===== config.mk =====
export PLATFORM = ihp-sg13g2
export DESIGN_NAME = debug_patgen
export DESIGN_NICKNAME = d
export VERILOG_FILES = /design/src/rtl/debug_patgen.sv
export SDC_FILE = /design/constraint.sdc
export NUM_CORES = 1
export LEC_CHECK = 0
export ABC_CLOCK_PERIOD_IN_PS = 2800
export CAP_MARGIN = 20
export CORE_MARGIN = 20
export CORE_UTILIZATION = 45
export CTS_BUF_LIST = sg13g2_buf_4
export DETAILED_ROUTE_END_ITERATION = 6
export DONT_BUFFER_PORTS = 1
export HOLD_SLACK_MARGIN = 0.12
export SYNTH_ARGS = -nofsm -noshare
export SYNTH_HDL_FRONTEND = slang
export SYNTH_SLANG_ARGS = --single-unit
export TNS_END_PERCENT = 50

===== constraint.sdc =====
create_clock -name clk -period 2.8 [get_ports clk]
set_input_delay 0.28 -clock clk [delete_from_list [all_inputs] [get_ports clk]]
set_output_delay 0.28 -clock clk [all_outputs]
set_load 0.05 [all_outputs]

===== src/rtl/debug_patgen.sv =====
// debug_patgen: programmable debug pattern generator with a prescaler.
// Ports:
//   clk      - clock; all state changes on its rising edge
//   rst      - synchronous active-high reset
//   en       - run enable; low freezes the prescaler and data0
//   mode     - pattern select (up, down, hold, LFSR, walking one)
//   div      - prescaler divisor; one step every div+1 enabled cycles
//   load     - single-cycle load strobe, writes load_val into data0
//   load_val - value loaded into data0
//   data0    - registered pattern output
//   tick     - pulse in the first cycle a stepped data0 value is visible
//   wrap     - pulse with tick when the step completed a pattern period
module debug_patgen #(
    parameter int               WIDTH     = 16,
    parameter int               DIV_W     = 8,
    parameter logic [WIDTH-1:0] LFSR_POLY = 16'hB400,
    parameter logic [WIDTH-1:0] RST_VAL   = '0
) (
    input  logic             clk,
    input  logic             rst,
    input  logic             en,
    input  logic [2:0]       mode,
    input  logic [DIV_W-1:0] div,
    input  logic             load,
    input  logic [WIDTH-1:0] load_val,
    output logic [WIDTH-1:0] data0,
    output logic             tick,
    output logic             wrap
);

    localparam logic [DIV_W-1:0] C_ONE = {{(DIV_W-1){1'b0}}, 1'b1};
    localparam logic [WIDTH-1:0] D_ONE = {{(WIDTH-1){1'b0}}, 1'b1};

    logic [DIV_W-1:0] cnt;
    logic             step;
    logic [WIDTH-1:0] nxt;
    logic             nxt_wrap;

    // Counting past div (after div was lowered) runs on to all-ones,
    // which also steps, so the prescaler can never lock up.
    assign step = en && ((cnt == div) || (&cnt));

    always_comb begin
        nxt      = data0;
        nxt_wrap = 1'b0;
        case (mode)
            3'b000: begin
                nxt      = data0 + D_ONE;
                nxt_wrap = &data0;
            end
            3'b001: begin
                nxt      = data0 - D_ONE;
                nxt_wrap = ~|data0;
            end
            3'b011: begin
                // Zero is the LFSR lock-up state; reseed with 1.
                if (~|data0)
                    nxt = D_ONE;
                else
                    nxt = (data0 >> 1) ^ (data0[0] ? LFSR_POLY : '0);
                nxt_wrap = (nxt == D_ONE);
            end
            3'b100: begin
                if ($onehot(data0))
                    nxt = {data0[WIDTH-2:0], data0[WIDTH-1]};
                else
                    nxt = D_ONE;
                nxt_wrap = (nxt == D_ONE);
            end
            default: begin
                nxt      = data0;
                nxt_wrap = 1'b0;
            end
        endcase
    end

    always_ff @(posedge clk) begin
        if (rst) begin
            data0 <= RST_VAL;
            cnt   <= '0;
            tick  <= 1'b0;
            wrap  <= 1'b0;
        end else if (load) begin
            data0 <= load_val;
            cnt   <= '0;
            tick  <= 1'b0;
            wrap  <= 1'b0;
        end else if (step) begin
            data0 <= nxt;
            cnt   <= '0;
            tick  <= 1'b1;
            wrap  <= nxt_wrap;
        end else begin
            if (en)
                cnt <= cnt + C_ONE;
            tick <= 1'b0;
            wrap <= 1'b0;
        end
    end

endmodule


==> results.py, run 1 <==
metrics = {
    "sta": {
        "final-setup-viol-count": 0,
        "whs_ns": 0.1259,
        "maxSlewViolCount": 0,
        "slew_headroom_pct": 82.83,
        "timing.final.ws_setup_ns": 0.2103,
        "hold_viol": 0,
        "worstMarginPinSlew_ns": 0.4305,
        "layout_min_cycle_time_ns": 2.590,
        "fanout_violations": 0,
        "fmax_ghz": 0.3861,
        "rsz0062_at_grt": "no",
        "setup_tns_ns": 0,
        "fin_crit_sh_pct": 92.49,
        "final.setup_skew_ns": 0.01326,
    },
    "grt": {
        "grt_pass1_vias": 3750,
        "antenna_found_initial": 0,
        "gr-total-overflow": 0,
        "grt_pass1_wl_um": 24120,
        "grt_max_degree": 27,
        "grtUsageTotal_pct": 8.498,
    },
    "critical_path": {
        "crit_required_ns": 2.87,
        "r2r_start": "data0[5]$_SDFFE_PP0P_",
        "worstSetupStartpointType": "flip-flop",
        "crit_path_cell_trace": "buf_2 -> buf_1 -> inv_1 -> o21ai_1 -> xnor2_1 -> nand3_1 -> a21o_1 -> a221oi_1 -> or4_1 -> nand4_1 -> buf_2 -> a221oi_1",
        "crit_path_end": "data0[1]$_SDFFE_PP0P_",
        "cp.buffers_inverters": 4,
        "crit_arrival_ns": 2.66,
        "path_depth": 12,
        "endpoint_kind": "flip-flop",
        "reg2regPathDepth": 12,
        "crit_path_top_delay_cell": "nand4_1",
        "critPathMaxFanout": 8,
        "startpoint": "data0[5]$_SDFFE_PP0P_",
        "path_delay_family": "compound AO/OA/AOI/OAI gates",
        "r2r_slack_ns": 0.21,
        "r2r-end": "data0[1]$_SDFFE_PP0P_",
        "max_stage_delay_ns": 0.25,
        "crit_type": "reg -> reg",
    },
    "die": {
        "fp.dieH_um": 157.7,
        "die_area_um2": 24870,
        "start_util_pct": 46.94,
        "rows": 30,
        "core_area_um2": 13280,
        "nWellTaps": 0,
        "die_x_um": 157.7,
        "io_pins": 49,
    },
    "logic_synthesis": {
        "syn_avg_cell_area_um2": 12.04,
        "seq_area_frac_synth_pct": 20.43,
        "ys_types": 33,
        "dominantRegCellSynth": "dfrbpq_1",
        "synth_area_um2": 6234,
        "netlist_instances": 518,
        "ys_seq_elements": 26,
        "yosysWarnings": 1,
    },
    "run": {
        "maxCapViolCount": 0,
    },
    "cts": {
        "postCtsSetupBuffers": 0,
        "cts_buffers": 5,
        "path_clk_slew_ns": 0.06,
        "cts.path.max_buffers": 2,
        "cts-hold-fix-buffers": 0,
        "cts_root_buf": "buf_4",
        "cts_max_level": 2,
        "cts_tree": "built",
        "cts_sinks": 26,
        "clock_latency_ns": 0.21,
    },
    "route": {
        "wl_metal3_um": 7351,
        "wl_metal2_um": 7314,
        "vias_per_cell": 6.901,
        "drt_iter0_drc": 241,
        "drt-pass1-iter-count": 5,
        "wirelength_um": 15540,
        "dr_wl_metal4_um": 876,
        "ant_nets": 0,
        "wire_per_inst_um": 28.36,
        "drc": 0,
        "vias": 3782,
    },
    "pwr": {
        "p_leak_uw": 0.4455,
        "powerDensity_nw_per_um2": 194.6,
        "power_frac_seq_pct": 43.9,
        "switchingPower_uw": 448.7,
        "clockPowerShare_pct": 13.5,
        "swShare_pct": 36.63,
        "ir_worst_vdd_uv": 6224,
        "power_frac_comb_pct": 42.6,
        "power.internal_uw": 775.9,
    },
    "placed_design": {
        "gp_congestion": 0.5138,
        "post-dp-hpwl_um": 12600,
        "placed_area_um2": 6211,
        "dp_slack_ns": 0.1579,
        "io_buffers": 0,
    },
    "cells_and_area": {
        "layout.cell_area.non_filler_um2": 6296,
        "final_nets": 579,
        "area_growth_pct": 0.9896,
        "fillers": 869,
        "fin_util_pct": 47.40,
        "n_antenna_cell": 0,
        "drive_above_1_share_pct": 2.007,
    },
    "worst_hold_path": {
        "min_path_type": "in -> reg",
    },
    "outcome": {
        "status": "completed",
    },
}
## per-layer routing
metal | track usage, % | vias to the layer above | part of all wire (%)
Metal4 | 0.2988 | 0 | 5.6
Metal1 | - | 1869 | -
Metal5 | 0 | - | 0
Metal3 | 14.56 | 149 | 47
Metal2 | 19.72 | 1764 | 47
## area by class of cell
| cell class | count | area, um^2 | share of cell area (%) |
|---|---|---|---|
| Clock inverter | 2 | 10.89 | 0.1729 |
| Inverter | 23 | 125.2 | 1.988 |
| Multi-Input combinational cell | 415 | 4248 | 67.46 |
| Tie cell | 26 | 188.7 | 2.997 |
| Timing Repair Buffer | 51 | 377.4 | 5.994 |
| Sequential cell | 26 | 1274 | 20.23 |
| Clock buffer | 5 | 72.58 | 1.153 |
## logic make-up (layout without fill, tap and decap cells)
family                    after synthesis  after routing  share of synthesized area, %
DFF                                    26             26                         20.43
other                                   1             26                        0.1164
muxes                                   5              5                         1.484
and+or+nand+nor                       219            219                         31.49
buffers and inverters                  76             81                         11.32
xor gates and xnor gates               54             54                         12.57
AOI/OAI and AO/OA                     137            137                         22.58
## cell usage after synthesis, types with 2 or more instances
cell type,number,area (um^2)
o21ai_1,54,489.9
nor2_1,48,348.4
buf_1,40,290.3
a21oi_1,38,344.7
xnor2_1,38,551.6
nand2_1,37,268.5
nor3_1,27,244.9
dfrbpq_1,26,1274
inv_1,23,125.2
a221oi_1,18,261.3
nand2b_1,18,163.3
nand4_1,18,196.0
a22oi_1,17,184.4
xor2_1,16,232.2
nand3_1,15,136.1
and2_1,14,127.0
a21o_1,10,127.0
nor4_1,9,97.98
nor2b_1,8,72.58
or2_1,7,63.50
and4_1,5,72.58
buf_4,5,72.58
buf_8,5,117.9
mux2_1,4,72.58
nand3b_1,4,50.80
and3_1,3,38.10
or4_1,3,43.55
buf_16,2,90.72
or3_1,2,25.40
## stage by stage
step                      cells  total power [uW]
after floorplan             543              1002
after global placement      541              1050
after detailed placement    541              1058
after CTS                   548              1221
after global routing        548              1286
final                       548              1225
## power groups by stage
stage	Combinational (uW)	Clock (uW)	Sequential [uW]
finish	521	166	538
global route	565	181	540
CTS	514	169	538
detailed placement	511	0	546
global placement	504	0	546
floorplan	440	0	562
## worst min path at each step
stage	from	end	slack, ns	cells past startpoint
CTS	rst	data0[1]$_SDFFE_PP0P_	0.13	1
global route	rst	data0[1]$_SDFFE_PP0P_	0.13	1
finish	rst	data0[1]$_SDFFE_PP0P_	0.13	1
floorplan	cnt[7]$_SDFFE_PP0P_	cnt[7]$_SDFFE_PP0P_	0.30	2
global placement	cnt[7]$_SDFFE_PP0P_	cnt[7]$_SDFFE_PP0P_	0.32	2
detailed placement	cnt[7]$_SDFFE_PP0P_	cnt[7]$_SDFFE_PP0P_	0.32	2
## placed cells by master, fill, tap and decap left out, types with 7 or more instances in the layout
cell type,count
nand2_1,37
a221oi_1,18
nand3_1,15
inv_1,25
xor2_1,16
dfrbpq_1,26
tiehi,26
nand4_1,18
and2_1,14
or2_1,7
o21ai_1,54
buf_1,47
nand2b_1,18
nor2_1,48
a22oi_1,17
a21o_1,10
a21oi_1,38
nor4_1,9
nor2b_1,8
nor3_1,27
xnor2_1,38
## state kept, by name, indices dropped and copies added (netlist names)
name / flops
data0: 16
cnt: 8
tick: 1
wrap: 1
## worst register-to-register path, stage by stage, from the launching register on
cell	delay [ns]
dfrbpq_1	0.20
buf_2	0.17
buf_1	0.22
inv_1	0.08
o21ai_1	0.24
xnor2_1	0.23
nand3_1	0.24
a21o_1	0.21
a221oi_1	0.14
or4_1	0.14
nand4_1	0.25
buf_2	0.20
a221oi_1	0.15
## repair_timing
item | CTS | global route
setup endpoints to repair | 0 | 4
hold endpoints to repair | 0 | 0
resized for setup | 0 | 1
Note: power is estimated with default switching activity, not from simulation.
==> run 2: changes to the inputs <==
- CORE_UTILIZATION: 45 -> 65
- PLACE_DENSITY_LB_ADDON: unset -> 0.1
==> run 2 against run 1 <==
  * Utilization increased by 21 points
  * Die area is 23% lower
  * Flip-flop and latch count is the same
  * Non-clock buffer count down 3
  * Total power shrank 0.41%
  * First-iteration DRC count rose by 40%
  * Sequential power about the same
  * Clock skew shrank 0.0066 ns
  * Sequential share of layout area increased by 0.053 points
  * Critical endpoint is now data0[4]$_SDFFE_PP0P_
  * Largest cell class unchanged
==> results.py, run 2 (synthesis gave the netlist of run 1 again) <==
metrics = {
    "route": {
        "vias": 3841,
        "ant_nets": 0,
        "wl_metal2_um": 7238,
        "wire_per_inst_um": 27.61,
        "wl_metal3_um": 6683,
        "wirelength_um": 15050,
        "drt-pass1-iter-count": 4,
        "drc": 0,
        "vias_per_cell": 7.048,
        "drt_iter0_drc": 337,
        "dr_wl_metal4_um": 1121,
    },
    "sta": {
        "fmax_ghz": 0.3809,
        "rsz0062_at_grt": "no",
        "whs_ns": 0.1297,
        "slew_headroom_pct": 83.30,
        "worstMarginPinSlew_ns": 0.4187,
        "setup_tns_ns": 0,
        "final.setup_skew_ns": 0.006620,
        "final-setup-viol-count": 0,
        "fin_crit_sh_pct": 93.75,
        "fanout_violations": 0,
        "hold_viol": 0,
        "maxSlewViolCount": 0,
        "layout_min_cycle_time_ns": 2.625,
    },
    "die": {
        "die_area_um2": 19030,
        "start_util_pct": 67.70,
        "io_pins": 49,
        "fp.dieH_um": 137.9,
        "core_area_um2": 9208,
        "nWellTaps": 0,
        "die_x_um": 137.9,
        "rows": 25,
    },
    "run": {
        "maxCapViolCount": 0,
    },
    "cts": {
        "cts_buffers": 5,
        "clock_latency_ns": 0.20,
        "cts_tree": "built",
        "cts-hold-fix-buffers": 0,
        "cts.path.max_buffers": 2,
        "cts_max_level": 2,
        "path_clk_slew_ns": 0.06,
        "cts_root_buf": "buf_4",
        "cts_sinks": 26,
    },
    "cells_and_area": {
        "n_antenna_cell": 0,
        "final_common_cell": "o21ai_1",
        "largest_register": "data0",
        "drive_above_1_share_pct": 2.569,
        "final_nets": 576,
        "layout.cell_area.non_filler_um2": 6280,
        "largestRegisters": "data0 x16, cnt x8",
        "fillers": 516,
        "finalNonFillerCells": 545,
        "final_cell_mix": "54 x o21ai_1, 48 x nor2_1, 41 x buf_1",
        "area_growth_pct": 0.7276,
        "largest_register_ffs": 16,
    },
    "placed_design": {
        "placed_area_um2": 6178,
        "post-dp-hpwl_um": 12070,
        "io_buffers": 0,
        "dpl.cell_count": 536,
        "gp_congestion": 0.5398,
    },
    "grt": {
        "grt_pass1_wl_um": 23490,
        "antenna_found_initial": 0,
        "grtUsageTotal_pct": 10.51,
        "grt_max_degree": 27,
        "gr-total-overflow": 0,
        "grt_pass1_vias": 3545,
    },
    "critical_path": {
        "r2r-end": "data0[4]$_SDFFE_PP0P_",
        "max_stage_delay_ns": 0.25,
        "crit_path_cell_trace": "buf_2 -> buf_1 -> inv_1 -> o21ai_1 -> xnor2_1 -> nand3_1 -> a21o_1 -> a221oi_1 -> or4_1 -> buf_1 -> nand4_1 -> a221oi_1",
        "crit_path_top_delay_cell": "o21ai_1",
        "worstSetupStartpointType": "flip-flop",
        "path_delay_family": "compound AO/OA/AOI/OAI gates",
        "crit_required_ns": 2.86,
        "critPathMaxFanout": 8,
        "r2r_start": "data0[5]$_SDFFE_PP0P_",
        "path_depth": 12,
        "cp.buffers_inverters": 4,
        "r2r_slack_ns": 0.17,
        "crit_arrival_ns": 2.69,
        "endpoint_kind": "flip-flop",
        "crit_type": "reg -> reg",
        "reg2regPathDepth": 12,
    },
    "outcome": {
        "status": "completed",
    },
    "worst_hold_path": {
        "hold_path_depth": 1,
        "min_path_type": "in -> reg",
        "min_from": "rst",
        "min_to": "data0[1]$_SDFFE_PP0P_",
    },
    "pwr": {
        "powerDensity_nw_per_um2": 194.3,
        "ir_worst_vdd_uv": 2595,
        "finalPower_uw": 1220,
        "p_leak_uw": 0.2002,
    },
}
[run 2: power breakdown]
part / internal (uW) / total (uW) / switching [uW]
combinational: 186 / 520 / 335
clock: 68.5 / 159 / 90.1
sequential: 521 / 541 / 20.3
total: 775 / 1220 / 445
[run 2: worst max path at each step]
stage / from / end / slack (ns)
2_1_floorplan: data0[5]$_SDFFE_PP0P_ / data0[1]$_SDFFE_PP0P_ / 0.50
3_3_place_gp: data0[5]$_SDFFE_PP0P_ / data0[1]$_SDFFE_PP0P_ / 0.13
3_5_place_dp: data0[5]$_SDFFE_PP0P_ / data0[1]$_SDFFE_PP0P_ / 0.03
4_1_cts: data0[5]$_SDFFE_PP0P_ / data0[1]$_SDFFE_PP0P_ / 0.01
5_1_grt: data0[7]$_SDFFE_PP0P_ / data0[7]$_SDFFE_PP0P_ / 0.02
6_report: data0[5]$_SDFFE_PP0P_ / data0[4]$_SDFFE_PP0P_ / 0.17
[run 2: timing repair]
item / in CTS / in global routing
setup buffers: 0 / 2
resized for setup: 0 / 1
endpoints found under the hold margin: 0 / 0
endpoints found under the setup margin: 1 / 15
pin swaps: 1 / 1
[run 2: routing by layer]
metal,vias to the layer above,global-route usage (%),share of wire (%)
Metal1,1852,-,-
Metal2,1782,27.20,48
Metal3,205,16.18,44
Metal4,2,0.02441,7.4
Metal5,-,0,0.033
[run 2: through the flow]
stage                     worst slack, ns  util [%]
final                              0.1749     68.20
after global routing              0.02136     68.20
after CTS                        0.009600     68.00
after detailed placement          0.02809     67.09
after global placement             0.1268     67.09
after floorplan                    0.4987         -
[run 2: worst reg2reg max path: stages, from the launching register on]
cell and delay (ns):
dfrbpq_1 0.21, buf_2 0.17, buf_1 0.22, inv_1 0.08, o21ai_1 0.25, xnor2_1 0.23
nand3_1 0.23, a21o_1 0.20, a221oi_1 0.16, or4_1 0.16, buf_1 0.21, nand4_1 0.20
a221oi_1 0.16
[run 2: final cells by class]
cell class	instances	area, um^2	share of cell area (%)
Clock buffer	5	72.58	1.156
Multi-Input combinational cell	415	4248	67.64
Sequential cell	26	1274	20.28
Timing Repair Buffer	48	361.1	5.750
Clock inverter	2	10.89	0.1734
Tie cell	26	188.7	3.005
Inverter	23	125.2	1.994
==> run 3: changes to the inputs <==
- PLACE_DENSITY_LB_ADDON: 0.1 -> 0.12
==> run 3 against run 2 <==
  * Clock-buffer cell count unchanged
  * Highest routed layer unchanged
  * Clock power fell by 5%
  * Critical path type unchanged
  * Hold slack gained 0.0058 ns
  * Combinational power decreased by 0.8%
  * Maximum frequency down 0.63%
  * Largest cell class unchanged
==> results.py, run 3 (synthesis gave the netlist of run 1 again) <==
metrics = {
    "route": {
        "wire_per_inst_um": 27.34,
        "vias_per_cell": 7.079,
        "ant_nets": 0,
        "wl_metal3_um": 6538,
        "vias": 3844,
        "dr_wl_metal4_um": 1127,
        "drc": 0,
        "drt-pass1-iter-count": 5,
        "wirelength_um": 14850,
        "wl_metal2_um": 7127,
        "drt_iter0_drc": 379,
    },
    "cts": {
        "cts-hold-fix-buffers": 0,
        "clock_latency_ns": 0.20,
        "cts.path.max_buffers": 2,
        "path_clk_slew_ns": 0.05,
        "postCtsSetupBuffers": 0,
        "cts_root_buf": "buf_4",
        "cts_buffers": 5,
        "cts_max_level": 2,
        "cts_tree": "built",
        "cts_sinks": 26,
        "cts_resized": 0,
    },
    "sta": {
        "hold_viol": 0,
        "final-setup-viol-count": 0,
        "fanout_violations": 0,
        "final.setup_skew_ns": 0.007714,
        "slew_headroom_pct": 82.40,
        "worstMarginPinSlew_ns": 0.4412,
        "fin_crit_sh_pct": 94.34,
        "layout_min_cycle_time_ns": 2.642,
        "maxSlewViolCount": 0,
        "fmax_ghz": 0.3786,
        "whs_ns": 0.1355,
        "rsz0062_at_grt": "no",
        "setup_tns_ns": 0,
    },
    "cells_and_area": {
        "largest_register": "data0",
        "final_nets": 574,
        "fillers": 501,
        "largest_register_ffs": 16,
        "fin_util_pct": 67.92,
        "largestRegisters": "data0 x16, cnt x8",
        "area_growth_pct": 0.3202,
        "drive_above_1_share_pct": 1.473,
        "n_antenna_cell": 0,
        "multi_input_area_um2": 4248,
        "register_area_um2": 1274,
        "finalNonFillerCells": 543,
        "final_common_cell": "o21ai_1",
        "final_cell_mix": "54 x o21ai_1, 48 x nor2_1, 45 x buf_1",
    },
    "critical_path": {
        "worstSetupStartpointType": "flip-flop",
        "r2r_start": "data0[0]$_SDFFE_PP0P_",
        "r2r-end": "data0[14]$_SDFFE_PP0P_",
        "startpoint": "data0[0]$_SDFFE_PP0P_",
        "crit_required_ns": 2.86,
        "critPathMaxFanout": 8,
        "crit_path_end": "data0[14]$_SDFFE_PP0P_",
        "r2r_slack_ns": 0.16,
        "endpoint_kind": "flip-flop",
        "crit_arrival_ns": 2.70,
        "reg2regPathDepth": 11,
        "crit_type": "reg -> reg",
    },
    "placed_design": {
        "post-dp-hpwl_um": 11890,
        "gp_congestion": 0.5335,
        "dpl.cell_count": 536,
        "io_buffers": 0,
    },
    "die": {
        "fp.dieH_um": 137.9,
        "start_util_pct": 67.70,
        "core_area_um2": 9208,
        "nWellTaps": 0,
        "rows": 25,
        "die_x_um": 137.9,
        "io_pins": 49,
        "die_area_um2": 19030,
    },
    "pwr": {
        "ir_worst_vdd_uv": 2430,
        "p_leak_uw": 0.2026,
        "powerDensity_nw_per_um2": 193.0,
    },
    "grt": {
        "gr-total-overflow": 0,
        "antenna_found_initial": 0,
        "grtUsageTotal_pct": 10.40,
        "grt_pass1_vias": 3545,
        "grt_max_degree": 27,
        "grt_pass1_wl_um": 23120,
    },
    "outcome": {
        "status": "completed",
    },
    "worst_hold_path": {
        "min_path_type": "in -> reg",
    },
    "run": {
        "maxCapViolCount": 0,
    },
}
-- run 3: cell count changes in the layout (fill, tap and decap cells not counted), sizes merged --
cell,previous run,this run
buf,53,51
-- run 3: through the flow --
step	setup WS, ns	power [uW]	instance area, um^2
6_report	0.1584	1207	6254
5_1_grt	0.04137	1265	6254
4_1_cts	0.2297	1196	6252
3_5_place_dp	0.2618	1045	6169
3_3_place_gp	0.3658	1032	6169
2_1_floorplan	0.4987	1002	6416
-- run 3: worst max-delay path: stages, from the launching register on --
cell and delay [ns]:
dfrbpq_1 0.28, xnor2_1 0.21, xnor2_1 0.15, xnor2_1 0.35, o21ai_1 0.20, a221oi_1 0.22, nand3_1 0.21, a221oi_1 0.20
or4_1 0.15, buf_1 0.21, nand4_1 0.15, a221oi_1 0.16
-- run 3: final cells by class --
type	count	area share [%]
timing repair buffer	46	5.367
multi-input combinational	415	67.91
clock inverter	2	0.1741
inverter	23	2.002
sequential	26	20.37
clock buffer	5	1.160
tie	26	3.017
-- run 3: power breakdown --
group	switching (uW)	total [uW]	internal, uW
Combinational	334	516	182
Clock	82.4	151	68.3
Sequential	19.0	540	521
-- run 3: worst min-delay path by stage --
stage / start / end / slack [ns] / cells after the start
floorplan: cnt[7]$_SDFFE_PP0P_ / cnt[7]$_SDFFE_PP0P_ / 0.30 / 2
global placement: cnt[7]$_SDFFE_PP0P_ / cnt[7]$_SDFFE_PP0P_ / 0.32 / 2
detailed placement: rst / data0[4]$_SDFFE_PP0P_ / 0.35 / 1
CTS: rst / data0[4]$_SDFFE_PP0P_ / 0.14 / 1
global route: rst / data0[4]$_SDFFE_PP0P_ / 0.14 / 1
finish: rst / data0[4]$_SDFFE_PP0P_ / 0.14 / 1
-- run 3: layer usage --
metal	track usage, %	share of wire, %	vias to the layer above
Metal2	26.93	48	1796
Metal5	0	0.34	-
Metal4	0.2197	7.6	4
Metal1	-	-	1857
Metal3	15.83	44	187
